### src/rtl/wb_pkg.sv
// wb_pkg: shared defaults, queued-entry layout and arbitration-flag encoding for writeback_unit.
package wb_pkg;
   localparam int DATA_W_DEF = 32;
   localparam int ADDR_W_DEF = 5;
   typedef enum logic {ARB_ALU = 1'b0, ARB_LD = 1'b1} arb_t;
   typedef struct packed {
      logic [ADDR_W_DEF-1:0] addr;
      logic [DATA_W_DEF-1:0] data;
   } entry_t;
endpackage

### src/rtl/wb_if.sv
// wb_if: valid/ready result channel from an execution source into writeback_unit.
interface wb_if #(parameter int DATA_W = 32, parameter int ADDR_W = 5);
   logic              valid;
   logic              ready;
   logic [ADDR_W-1:0] addr;
   logic [DATA_W-1:0] data;
   modport master (output valid, addr, data, input ready);
   modport slave (input valid, addr, data, output ready);
endinterface

### src/rtl/wb_fifo.sv
// wb_fifo: in-order FIFO with occupancy and per-entry tag visibility (top KW bits of each entry).
module wb_fifo #(
   parameter int W = 37,
   parameter int KW = 5,
   parameter int DEPTH = 4,
   localparam int PW = $clog2(DEPTH)
) (
   input  logic                      clk,
   input  logic                      rst_n,
   input  logic                      push,
   input  logic                      pop,
   input  logic [W-1:0]              din,
   output logic [W-1:0]              dout,
   output logic [PW:0]               count,
   output logic                      full,
   output logic                      empty,
   output logic [DEPTH-1:0][KW-1:0]  tags,
   output logic [DEPTH-1:0]          occ
);
   logic [DEPTH-1:0][W-1:0] mem;
   logic [PW-1:0]           wp, rp;
   always_ff @(posedge clk or negedge rst_n)
      if (!rst_n) begin
         wp <= '0;
         rp <= '0;
         count <= '0;
      end else begin
         if (push) wp <= wp + 1'b1;
         if (pop) rp <= rp + 1'b1;
         count <= count + {{PW{1'b0}}, push} - {{PW{1'b0}}, pop};
      end
   always_ff @(posedge clk)
      if (push) mem[wp] <= din;
   assign dout = mem[rp];
   assign full = count == (PW+1)'(DEPTH);
   assign empty = count == '0;
   // slot i is live when its distance from the read pointer is below count
   always_comb
      for (int i = 0; i < DEPTH; i++) begin
         occ[i] = {1'b0, PW'(i) - rp} < count;
         tags[i] = mem[i][W-1 -: KW];
      end
endmodule

### src/rtl/writeback_unit.sv
// writeback_unit: round-robin ALU/load result arbiter feeding an in-order FIFO that drains to the register file.
// Optional WB_R0_DISCARD_EN: register 0 is hardwired zero, so writes to it are accepted but dropped.
module writeback_unit import wb_pkg::*; #(
   parameter int DATA_W = DATA_W_DEF,
   parameter int ADDR_W = ADDR_W_DEF,
   parameter int DEPTH = 4
) (
   input  logic                 clk,
   input  logic                 rst_n,
   wb_if.slave                  alu,
   wb_if.slave                  ld,
   output logic [DATA_W-1:0]    rf_D,
   output logic [ADDR_W-1:0]    rf_DA,
   output logic                 rf_RL,
   output logic [2**ADDR_W-1:0] pending,
   output logic                 full
);
   localparam int PW = $clog2(DEPTH);
   localparam int W = ADDR_W + DATA_W;
`ifdef WB_R0_DISCARD_EN
   localparam bit R0_DISCARD = 1'b1;
`else
   localparam bit R0_DISCARD = 1'b0;
`endif
   arb_t                     last;
   logic                     both, gl, room, acc, push, empty;
   logic [ADDR_W-1:0]        a;
   logic [DATA_W-1:0]        d;
   logic [W-1:0]             dout;
   logic [PW:0]              count;
   logic [DEPTH-1:0][ADDR_W-1:0] tags;
   logic [DEPTH-1:0]         occ;
   always_comb begin
      both = alu.valid & ld.valid;
      gl = ld.valid & (!alu.valid | last == ARB_ALU);
      room = count < (PW+1)'(DEPTH);
      alu.ready = !gl & room;
      ld.ready = gl & room;
      acc = (alu.valid & alu.ready) | (ld.valid & ld.ready);
      a = gl ? ld.addr : alu.addr;
      d = gl ? ld.data : alu.data;
      push = acc & !(R0_DISCARD & a == '0);
   end
   wb_fifo #(.W(W), .KW(ADDR_W), .DEPTH(DEPTH)) u_fifo (
      .clk(clk), .rst_n(rst_n), .push(push), .pop(!empty), .din({a, d}),
      .dout(dout), .count(count), .full(full), .empty(empty), .tags(tags), .occ(occ)
   );
   // only contested transfers move the round-robin flag
   always_ff @(posedge clk or negedge rst_n)
      if (!rst_n) begin
         last <= ARB_ALU;
         rf_D <= '0;
         rf_DA <= '0;
         rf_RL <= 1'b0;
      end else begin
         if (both & room) last <= gl ? ARB_LD : ARB_ALU;
         rf_RL <= !empty;
         if (!empty) {rf_DA, rf_D} <= dout;
      end
   always_comb begin
      pending = '0;
      for (int i = 0; i < DEPTH; i++)
         if (occ[i]) pending[tags[i]] = 1'b1;
   end
endmodule

### src/flat_wrapper.sv
// flat-port wrapper written by rule: the top's interface ports become plain ports
module writeback_unit_flat import wb_pkg::*;
#(
   parameter int DATA_W = DATA_W_DEF,
   parameter int ADDR_W = ADDR_W_DEF,
   parameter int DEPTH = 4
)
  (clk, rst_n, rf_D, rf_DA, rf_RL, pending, full, alu_valid, alu_addr, alu_data, alu_ready, ld_valid, ld_addr, ld_data, ld_ready);
  wb_if #(.DATA_W(DATA_W), .ADDR_W(ADDR_W)) alu_i ();
  wb_if #(.DATA_W(DATA_W), .ADDR_W(ADDR_W)) ld_i ();
  input  logic clk;
  input  logic rst_n;
  output logic [DATA_W-1:0] rf_D;
  output logic [ADDR_W-1:0] rf_DA;
  output logic rf_RL;
  output logic [2**ADDR_W-1:0] pending;
  output logic full;
  input wire logic [$bits(alu_i.valid)-1:0] alu_valid;
  input wire logic [$bits(alu_i.addr)-1:0] alu_addr;
  input wire logic [$bits(alu_i.data)-1:0] alu_data;
  output wire logic [$bits(alu_i.ready)-1:0] alu_ready;
  input wire logic [$bits(ld_i.valid)-1:0] ld_valid;
  input wire logic [$bits(ld_i.addr)-1:0] ld_addr;
  input wire logic [$bits(ld_i.data)-1:0] ld_data;
  output wire logic [$bits(ld_i.ready)-1:0] ld_ready;
  assign alu_i.valid = alu_valid;
  assign alu_i.addr = alu_addr;
  assign alu_i.data = alu_data;
  assign alu_ready = alu_i.ready;
  assign ld_i.valid = ld_valid;
  assign ld_i.addr = ld_addr;
  assign ld_i.data = ld_data;
  assign ld_ready = ld_i.ready;
  writeback_unit #(.DATA_W(DATA_W), .ADDR_W(ADDR_W), .DEPTH(DEPTH)) u_core (.clk(clk), .rst_n(rst_n), .alu(alu_i), .ld(ld_i), .rf_D(rf_D), .rf_DA(rf_DA), .rf_RL(rf_RL), .pending(pending), .full(full));
endmodule
### config.mk
export PLATFORM = asap7
export DESIGN_NAME = writeback_unit_flat
export DESIGN_NICKNAME = d
export VERILOG_FILES = /design/src/rtl/wb_pkg.sv /design/src/rtl/wb_if.sv /design/src/rtl/wb_fifo.sv /design/src/rtl/writeback_unit.sv /design/src/flat_wrapper.sv
export SDC_FILE = /design/constraint.sdc
export NUM_CORES = 1
export LEC_CHECK = 0
export ABC_AREA = 1
export ABC_CLOCK_PERIOD_IN_PS = 500
export BUFFER_PORTS_ARGS = -buffer_cell BUFx4_ASAP7_75t_R
export CAP_MARGIN = 20
export CORE_AREA = 1 1 19.9 20.1
export CORNER = WC
export CTS_BUF_LIST = BUFx8_ASAP7_75t_R BUFx16f_ASAP7_75t_R
export DETAILED_ROUTE_END_ITERATION = 8
export DIE_AREA = 0 0 20.9 21.1
export GPL_ROUTABILITY_DRIVEN = 0
export PLACE_DENSITY = 0.71
export SETUP_SLACK_MARGIN = 30.0
export SYNTH_ARGS = -nofsm -noshare
export SYNTH_HDL_FRONTEND = slang
export SYNTH_SLANG_ARGS = --single-unit
### constraint.sdc
# times in ps, capacitances in fF
create_clock -name clk -period 500 [get_ports clk]
set_input_delay 125 -clock clk [delete_from_list [all_inputs] [get_ports clk]]
set_output_delay 125 -clock clk [all_outputs]
set_load 0.5 [all_outputs]
==> metrics, run 1 <==
status=complete, but fails checks; failing checks=negative setup slack; Skew-Pair Late Insertion Delay=115 ps; Seq cells post-synth=194; Final setup viols=83; Synth Instances=1357; ranking of synthesized cells by area=OAI21x1 27%, DFFHQNx1 25%, DFFASRHQNx1 9.9%; top cell types by occurrence after synthesis=408 x OAI21x1, 203 x INVx1, 149 x OA21x2, 148 x DFFHQNx1, 70 x NAND2x1; Yosys top cell area share=0.271; CTS tree=done; Vias/cell=7.46; Core Util, Final=0.611; I/O pin total=151; CTS Buf Count=17; Power Density=13000 mW/mm²; VDD IR max=6.10 mV; vias in the first global route=11900; final net count=1701; leak pwr=2670 nW; fraction of layout cells with a size suffix above 1=0.334; Hold Fails Final Rpt=0; Area growth syn-to-layout=24.1%; total chip power=2.83 mW; total grt overflow=0; Synth Warn #=1; Hold-fix buffers, CTS=0; Die Wd=20.9 µm; crit path DAT=510 ps; ANT cells=0; # fillers=1807; Worst Tran Pin Value=241 ps; post-synthesis sequential area ratio=0.346; DP Area=196 µm²; area of the core=356 µm²; Crit. End Element=primary output; first-pass GRT wire length=6.22 mm; hpwl dp=2.71 mm; DR DRC count=0; Startpoint Class=flop; largest area contributor in the netlist=OAI21x1; dpl cells=1680; M4 wire len=480 µm; Max Slew Vio Count=0; Mapped Avg Cell Area=0.129 µm²; routed vias=13300; 1st-iter DRT viols=208; unrepaired setup endpoints after global routing=yes; Most used DFF post-synth=DFFHQNx1; M3 wire len=2.03 mm; WL final=4.19 mm; Max-Cap Viols=0; fmax=1.58 GHz; chip height=21.1 µm; Final period util=1.27; asr flop ratio synth=0.237; Tot GR Track Use=0.109; Syn Std Cell Area=175 µm²; routed len/inst=2.36 µm; count leader, synth=OAI21x1; TritonRoute pass-1 iters=5; PnR worst setup slack=-135 ps; Root Driver=BUFx8; Synth cell types=27; Setup Skew=9.59 ps; Post-Layout Cell Count=1776; critical path fanouts, max=7; final worst path period need=635 ps; DRT M2 WL=1.57 mm; PortBufs=150; Slew headroom=0.245; H-tree Lvls=4; clk slew on worst S/H paths=22 ps; pin count of the biggest net entering global routing=50; Hold Crit Class=primary input to async pin; clk buf depth=2; required time of the worst setup path=375 ps; fin area=218 µm²; critical path type=flop to primary output; Row Count=70; antenna viol nets, final=0; CTS sink count=194; Starting Density=0.492; die area=441 µm²
==> area by class of cell <==
cell class,count,area (µm²),share of cell area
multi-input cells,857,97.1,0.446
flip-flops and latches,194,60.6,0.279
repair buffers,300,36.1,0.166
inverters,207,9.23,0.0424
clock buffers,19,5.95,0.0273
well taps,140,4.08,0.0188
clock inverters,13,2.54,0.0117
tie cells,46,2.01,0.00925
==> per-stage QoR <==
stage | setup slack [ps] | setup TNS (ps) | hold WS [ps]
after CTS | -132 | -4142 | 46.3
after detailed placement | -22.8 | -748 | 82.6
final | -135 | -4640 | 45.4
after floorplan | 31.0 | 0 | 78.9
after global routing | -153 | -6193 | 45.2
after global placement | -20.9 | -522 | 82.1
==> per-layer routing <==
metal | vias up | global-route usage
M7 | - | 0
M2 | 7265 | 0.265
M6 | 0 | 0
M5 | 2 | 0.0238
M4 | 118 | 0.0258
M1 | 5015 | -
M3 | 854 | 0.219
==> power breakdown <==
group          total [mW]  internal, mW  switching [mW]
combinational        1.67         0.729           0.940
sequential          0.773         0.691          0.0810
clock               0.382         0.216           0.166
==> logic make-up (layout without fill, tap and decap cells) <==
logic type,Yosys count,after routing,share of synthesized area
AO/OA/AOI/OAI,653,653,0.421
buffers and inverters,305,539,0.108
AND/OR/NAND/NOR,197,197,0.119
flip-flops,194,194,0.346
XOR/XNOR,7,7,0.00640
other,1,46,0.000250
==> cell usage in the layout, fill, tap and decap left out, types with 3 or more instances in the layout <==
master / Yosys / layout
INVx1: 203 / 200
AO21x1: 39 / 39
AOI21x1: 24 / 24
NAND3x2: 4 / 4
BUFx16f: 0 / 21
BUFx2: 43 / 58
XOR2x2: 5 / 5
BUFx4: 2 / 128
BUFx6f: 12 / 50
NAND2x2: 6 / 23
DFFASRHQNx1: 46 / 46
INVx6: 0 / 4
NOR2x1: 29 / 27
BUFx3: 33 / 11
NAND3x1: 33 / 33
AND3x1: 32 / 31
INVx4: 0 / 3
TIEHIx1: 1 / 46
AND2x2: 21 / 20
DFFHQNx1: 148 / 148
OAI21x1: 408 / 408
INVx2: 4 / 4
BUFx12f: 6 / 25
NAND2x1: 70 / 53
AOI22x1: 32 / 32
BUFx4f: 2 / 22
OA21x2: 149 / 149
==> flip-flops by register name (all words and copies together) (netlist names) <==
| signal | count |
|---|---|
| u_core.last | 1 |
| u_core.rf_D | 32 |
| u_core.rf_DA | 5 |
| u_core.rf_RL | 1 |
| u_core.u_fifo.count | 3 |
| u_core.u_fifo.mem | 128 |
| u_core.u_fifo.rp | 2 |
| u_core.u_fifo.tags | 20 |
| u_core.u_fifo.wp | 2 |
==> final timing paths <==
| kind | start | to | slack (ps) | cells after the start |
|---|---|---|---|---|
| worst max-delay path | u_core.u_fifo.rp[0] | pending[20] | -135 | 8 |
| min in group clk | ld_data[8] | u_core.u_fifo.mem[8] | 74 | 3 |
| worst min register to register | u_core.rf_D[18] | u_core.rf_D[18] | 81 | 1 |
| worst max register to register | u_core.u_fifo.count[2] | u_core.u_fifo.tags[3] | -20 | 14 |
| max in group asynchronous | rst_n | u_core.u_fifo.rp[1] | 392 | 1 |
| worst min-delay path | rst_n | u_core.rf_D[13] | 45 | 1 |
==> worst max-delay path: stages (launching register included) <==
cell and delay [ps]:
DFFASRHQNx1 101, BUFx6f 42, XOR2x2 57, AOI21x1 23, NAND2x2 43, BUFx6f 43, NAND2x1 18, NAND3x1 25
BUFx4 38
==> repair_timing <==
action	4_1_cts	5_1_grt
setup buffers	11	28
gates cloned	3	22
setup endpoints to repair	60	175
resized for setup	56	114
pin swaps	53	23
Note: power is estimated with default switching activity, not from simulation.
==> inputs of run 2 (changes only) <==
SETUP_SLACK_MARGIN = 10.0   (was 30.0)
==> run 2 against run 1 <==
  * The run still ends with negative setup slack unresolved
  * Via count fell by 3.3%
  * Maximum frequency barely moved
  * Worst hold slack improved by 3.5 ps
  * First-iteration DRC count fell by 18%
  * Core utilization fell by 3.1 points
  * Final cell count fell by 2.9%
  * Sequential share of layout area rose by 1.5 points
  * Total power fell by 5.4%
  * Critical endpoint is now pending[22]
  * Largest cell class unchanged
==> metrics, run 2 (synthesis results as in run 1) <==
Skew-Pair Late Insertion Delay=118 ps (was 115 ps); Worst Tran Pin Value=202 ps (was 241 ps); TritonRoute pass-1 iters=4 (was 5); Area growth syn-to-layout=17.9% (was 24.1%); Power Density=12900 mW/mm² (was 13000 mW/mm²); Hold WS=48.9 ps (was 45.4 ps); DR DRC count=0 (unchanged); CTS Buf Count=17 (unchanged); final net count=1650 (was 1701); commonest non-fill, non-tap cell in the layout=OAI21x1 (unchanged); final worst path period need=635 ps (about the same); Flop pwr share=0.289 (was 0.273); Post-Layout Cell Count=1725 (was 1776); unrepaired setup endpoints after global routing=yes (unchanged); PnR worst setup slack=-135 ps (about the same); routed vias=12800 (was 13300); Sw Pwr=1.14 mW (was 1.19 mW); area of the core=356 µm² (unchanged); Crit. End Element=primary output (unchanged); hpwl dp=2.74 mm (was 2.71 mm); largest reg by FF count=u_core.u_fifo.mem (unchanged); clock network power share=0.144 (was 0.135); critical path fanouts, max=7 (unchanged); Final period util=1.27 (about the same); Vias/cell=7.43 (was 7.46); clk slew on worst S/H paths=22 ps (about the same); Int Power=1.54 mW (was 1.64 mW); Final setup viols=32 (was 83); leak pwr=2440 nW (was 2670 nW); antenna viol nets, final=0 (unchanged); first-pass GRT wire length=6.15 mm (was 6.22 mm); PortBufs=150 (unchanged); Slew headroom=0.367 (was 0.245); routed len/inst=2.26 µm (was 2.36 µm); WL final=3.90 mm (was 4.19 mm); H-tree Lvls=4 (unchanged); clk buf depth=2 (unchanged); required time of the worst setup path=375 ps (about the same); Starting Density=0.492 (unchanged); VDD IR max=5.55 mV (was 6.10 mV); 1st-iter DRT viols=170 (was 208); fmax=1.57 GHz (was 1.58 GHz); Root Driver=BUFx8 (unchanged); Die Wd=20.9 µm (unchanged); Hold Fails Final Rpt=0 (unchanged); I/O pin total=151 (unchanged); chip height=21.1 µm (unchanged); Max-Cap Viols=0 (unchanged); Setup TNS Final=-4160 ps (was -4640 ps); total grt overflow=0 (unchanged); dpl ws=-36.7 ps (was -22.8 ps); combinational share of power=0.566 (was 0.591); pin count of the biggest net entering global routing=47 (was 50); Row Count=70 (unchanged); Setup Skew=13.7 ps (was 9.59 ps); CTS sink count=194 (unchanged); crit path DAT=510 ps (about the same); dpl cells=1681 (was 1680); failing checks=negative setup slack (unchanged); CTS tree=done (unchanged); die area=441 µm² (unchanged); fraction of layout cells with a size suffix above 1=0.310 (was 0.334); ANT cells=0 (unchanged); Hold Crit Class=primary input to async pin (unchanged); Startpoint Class=flop (unchanged); Tot GR Track Use=0.108 (was 0.109); total chip power=2.67 mW (was 2.83 mW); status=complete, but fails checks (unchanged); Sw Share=0.425 (was 0.420); critical path type=flop to primary output (unchanged); Largest register FFs=128 (unchanged); most frequent cells in the layout=408 x OAI21x1, 201 x INVx1, 149 x OA21x2 (was 408 x OAI21x1, 200 x INVx1, 149 x OA21x2); vias in the first global route=11600 (was 11900); Max Slew Vio Count=0 (unchanged)
run 2: cell count changes in the layout (fill, tap and decap cells not counted), moves of 2 or more:
cell / change
BUFx6f: -19
CKINVDCx8: -2
INVx5: +2
INVx6: -3
BUFx5: +2
BUFx3: +7
NAND2x1: +2
BUFx12f: -25
BUFx16f: -2
NAND2x2: -2
BUFx2: -13
BUFx4: +2
run 2: power groups by stage:
stage / logic, mW / registers (mW) / clock network [mW]
2_1_floorplan: 1.26 / 0.777 / 0
3_3_place_gp: 1.48 / 0.784 / 0
3_5_place_dp: 1.49 / 0.786 / 0
4_1_cts: 1.52 / 0.774 / 0.390
5_1_grt: 1.59 / 0.782 / 0.400
6_report: 1.51 / 0.773 / 0.386
run 2: final cells by class:
cell class / instances / area [µm²]
Fill cell: 1814 / 150
Clock buffer: 21 / 6.44
Sequential cell: 194 / 60.6
Multi-Input combinational cell: 857 / 96.9
Clock inverter: 11 / 1.84
Tie cell: 46 / 2.01
Tap cell: 140 / 4.08
Inverter: 207 / 9.21
Timing Repair Buffer: 249 / 25.6
run 2: repair_timing:
item,4_1_cts,5_1_grt
resized for setup,48,7
pin swaps,32,6
setup buffers,9,3
hold buffers,0,0
gates cloned,1,0
endpoints found under the setup margin,58,183
run 2: worst paths after layout:
| check | slack (ps) | cells past startpoint | startpoint | endpoint |
|---|---|---|---|---|
| max in group asynchronous | 388 | 1 | rst_n | u_core.rf_D[27] |
| min in group clk | 73 | 3 | ld_data[26] | u_core.u_fifo.mem[63] |
| min reg2reg | 81 | 1 | u_core.rf_D[24] | u_core.rf_D[24] |
| min | 49 | 1 | rst_n | u_core.rf_D[12] |
| max | -135 | 8 | u_core.u_fifo.rp[1] | pending[22] |
| max reg2reg | 22 | 9 | u_core.u_fifo.count[2] | u_core.u_fifo.mem[3] |
run 2: metrics by stage:
stage / utilization / area (µm²)
floorplan: - / 177
global placement: 0.549 / 196
detailed placement: 0.549 / 196
CTS: 0.579 / 206
global route: 0.580 / 207
finish: 0.580 / 207
run 2: worst max-delay path, stage by stage, from the launching register on:
cell         delay, ps
DFFASRHQNx1        118
INVx2               26
BUFx3               34
AOI21x1             45
AOI21x1             49
AND2x2              49
AOI21x1             20
NAND2x1             21
BUFx4f              29
run 2: metal layers:
metal  up-vias  wire length [µm]  GRT usage
M1        4914                 -          -
M2        7113              1460      0.256
M3         693              1980      0.224
M4          99               367     0.0235
M5           0                95     0.0234
M6           0                 0          0
M7           -                 0          0
==> inputs of run 3 (changes only) <==
CELL_PAD_IN_SITES_DETAIL_PLACEMENT = 0   (was unset)
CELL_PAD_IN_SITES_GLOBAL_PLACEMENT = 1   (was unset)
CORE_AREA = 1 1 20.5 20.7   (was 1 1 19.9 20.1)
DIE_AREA = 0 0 21.5 21.7   (was 0 0 20.9 21.1)
PLACE_DENSITY = unset   (was 0.71)
PLACE_DENSITY_LB_ADDON = 0.1   (was unset)
SETUP_SLACK_MARGIN = 30.0   (was 10.0)
==> run 3 against run 2 <==
  * The flow still finishes with violations (negative setup slack)
  * Wire length grew 5.5%
  * Via count shrank 0.10%
  * Sequential share of layout area down 0.11 points
  * Clock-buffer cell count decreased by 1
  * Flip-flop and latch count stayed put
  * Sequential power is essentially flat
  * Die area grew 5.8%
  * Register-to-register slack gained 17 ps
  * Non-clock buffer count up 12
  * First-iteration DRC count rose by 0.59%
  * Clock skew increased by 4.0 ps
  * Critical endpoint is now pending[10]
  * Highest routed layer unchanged
==> metrics, run 3 (synthesis results as in run 1) <==
commonest non-fill, non-tap cell in the layout=OAI21x1 (unchanged); Setup Skew=17.7 ps (was 13.7 ps); Max-Cap Viols=0 (unchanged); Max Slew Vio Count=0 (unchanged); routed len/inst=2.36 µm (was 2.26 µm); Tot GR Track Use=0.108 (about the same); Skew-Pair Late Insertion Delay=121 ps (was 118 ps); # fillers=2069 (was 1814); first-pass GRT wire length=6.38 mm (was 6.15 mm); dpl cells=1689 (was 1681); Largest register FFs=128 (unchanged); Vias/cell=7.36 (was 7.43); Final setup viols=34 (was 32); most frequent cells in the layout=408 x OAI21x1, 204 x INVx1, 149 x OA21x2 (was 408 x OAI21x1, 201 x INVx1, 149 x OA21x2); fin area=207 µm² (about the same); CTS sink count=194 (unchanged); Hold Fails Final Rpt=0 (unchanged); largest reg by FF count=u_core.u_fifo.mem (unchanged); Post-Layout Cell Count=1741 (was 1725); Die Wd=21.5 µm (was 20.9 µm); status=complete, but fails checks (unchanged); DR DRC count=0 (unchanged); final net count=1662 (was 1650); CTS tree=done (unchanged); Hold Crit Class=primary input to async pin (unchanged); Final period util=1.27 (about the same); PortBufs=150 (unchanged); 1st-iter DRT viols=171 (was 170); total grt overflow=0 (unchanged); WL final=4.11 mm (was 3.90 mm); routed vias=12800 (about the same); CTS Buf Count=17 (unchanged); pin count of the biggest net entering global routing=49 (was 47); critical path type=flop to primary output (unchanged); critical path fanouts, max=11 (was 7); PnR worst setup slack=-136 ps (was -135 ps); clk buf depth=2 (unchanged); unrepaired setup endpoints after global routing=yes (unchanged); area of the core=378 µm² (was 356 µm²); VDD IR max=5.22 mV (was 5.55 mV); Crit. End Element=primary output (unchanged); failing checks=negative setup slack (unchanged); Slew headroom=0.262 (was 0.367); die area=467 µm² (was 441 µm²); Root Driver=BUFx8 (unchanged); Core Util, Final=0.549 (was 0.580); fraction of layout cells with a size suffix above 1=0.314 (was 0.310); clk slew on worst S/H paths=23 ps (was 22 ps); final worst path period need=636 ps (was 635 ps); Row Count=72 (was 70); hpwl dp=2.87 mm (was 2.74 mm); Startpoint Class=flop (unchanged); total chip power=2.66 mW (was 2.67 mW); Worst Tran Pin Value=236 ps (was 202 ps); DP Area=196 µm² (about the same); leak pwr=2450 nW (was 2440 nW); ANT cells=0 (unchanged); required time of the worst setup path=375 ps (about the same); antenna viol nets, final=0 (unchanged); fmax=1.57 GHz (about the same); crit path DAT=511 ps (was 510 ps); Starting Density=0.464 (was 0.492); TritonRoute pass-1 iters=4 (unchanged); Hold WS=49.4 ps (was 48.9 ps); vias in the first global route=11500 (was 11600); Power Density=12800 mW/mm² (was 12900 mW/mm²); chip height=21.7 µm (was 21.1 µm); H-tree Lvls=4 (unchanged); I/O pin total=151 (unchanged); Area growth syn-to-layout=18.3% (was 17.9%)
## run 3: path summary, 6_finish.rpt
kind / cells after the start / slack [ps] / to / startpoint
setup / recovery: 8 / -136 / pending[10] / u_core.u_fifo.rp[1]
hold / removal: 1 / 49 / u_core.last / rst_n
setup reg to reg: 11 / 39 / u_core.u_fifo.mem[65] / u_core.last
hold reg to reg: 1 / 81 / u_core.rf_D[1] / u_core.rf_D[1]
max in group asynchronous: 1 / 385 / u_core.rf_RL / rst_n
min in group clk: 3 / 70 / u_core.u_fifo.mem[39] / ld_data[2]
## run 3: power by group
part | switching [mW] | internal [mW] | leakage (nW) | total [mW]
logic | 0.906 | 0.635 | 1760 | 1.54
clock network | 0.145 | 0.206 | 141 | 0.351
registers | 0.0789 | 0.692 | 553 | 0.772
## run 3: through the flow
step | TNS [ps] | setup slack, ps
2_1_floorplan | 0 | 31.0
3_3_place_gp | -1278 | -28.3
3_5_place_dp | -1451 | -36.1
4_1_cts | -4167 | -133
5_1_grt | -4899 | -155
6_report | -4244 | -136
## run 3: critical path, stage by stage, from the launching register on
cell	delay, ps
DFFASRHQNx1	106
BUFx3	44
XOR2x2	54
AOI21x1	20
NAND2x2	32
BUFx6f	44
NAND2x1	21
NAND3x1	26
BUFx4	40
## run 3: routing by layer
metal | global-route usage | part of all wire | routed length [µm] | vias to the layer above
M4 | 0.0277 | 0.074 | 305 | 79
M1 | - | - | - | 4937
M6 | 0 | 0 | 0 | 0
M3 | 0.214 | 0.49 | 2000 | 576
M7 | 0 | 0 | 0 | -
M2 | 0.263 | 0.42 | 1730 | 7214
M5 | 0.0193 | 0.018 | 72 | 0
## run 3: area by class of cell
class / instances / area [µm²] / share of cell area
multi-input cells: 857 / 96.9 / 0.467
flip-flops and latches: 194 / 60.6 / 0.292
repair buffers: 261 / 27.7 / 0.133
inverters: 207 / 9.24 / 0.0446
clock buffers: 20 / 5.98 / 0.0288
well taps: 144 / 4.20 / 0.0202
tie cells: 46 / 2.01 / 0.00970
clock inverters: 12 / 0.787 / 0.00380
## run 3: what timing repair did
action	4_1_cts	5_1_grt
pin swaps	40	14
cloned	1	1
setup buffers	12	6
gates resized for setup	56	23
setup endpoints to repair	87	160
hold buffers	0	0
hold endpoints to repair	0	0
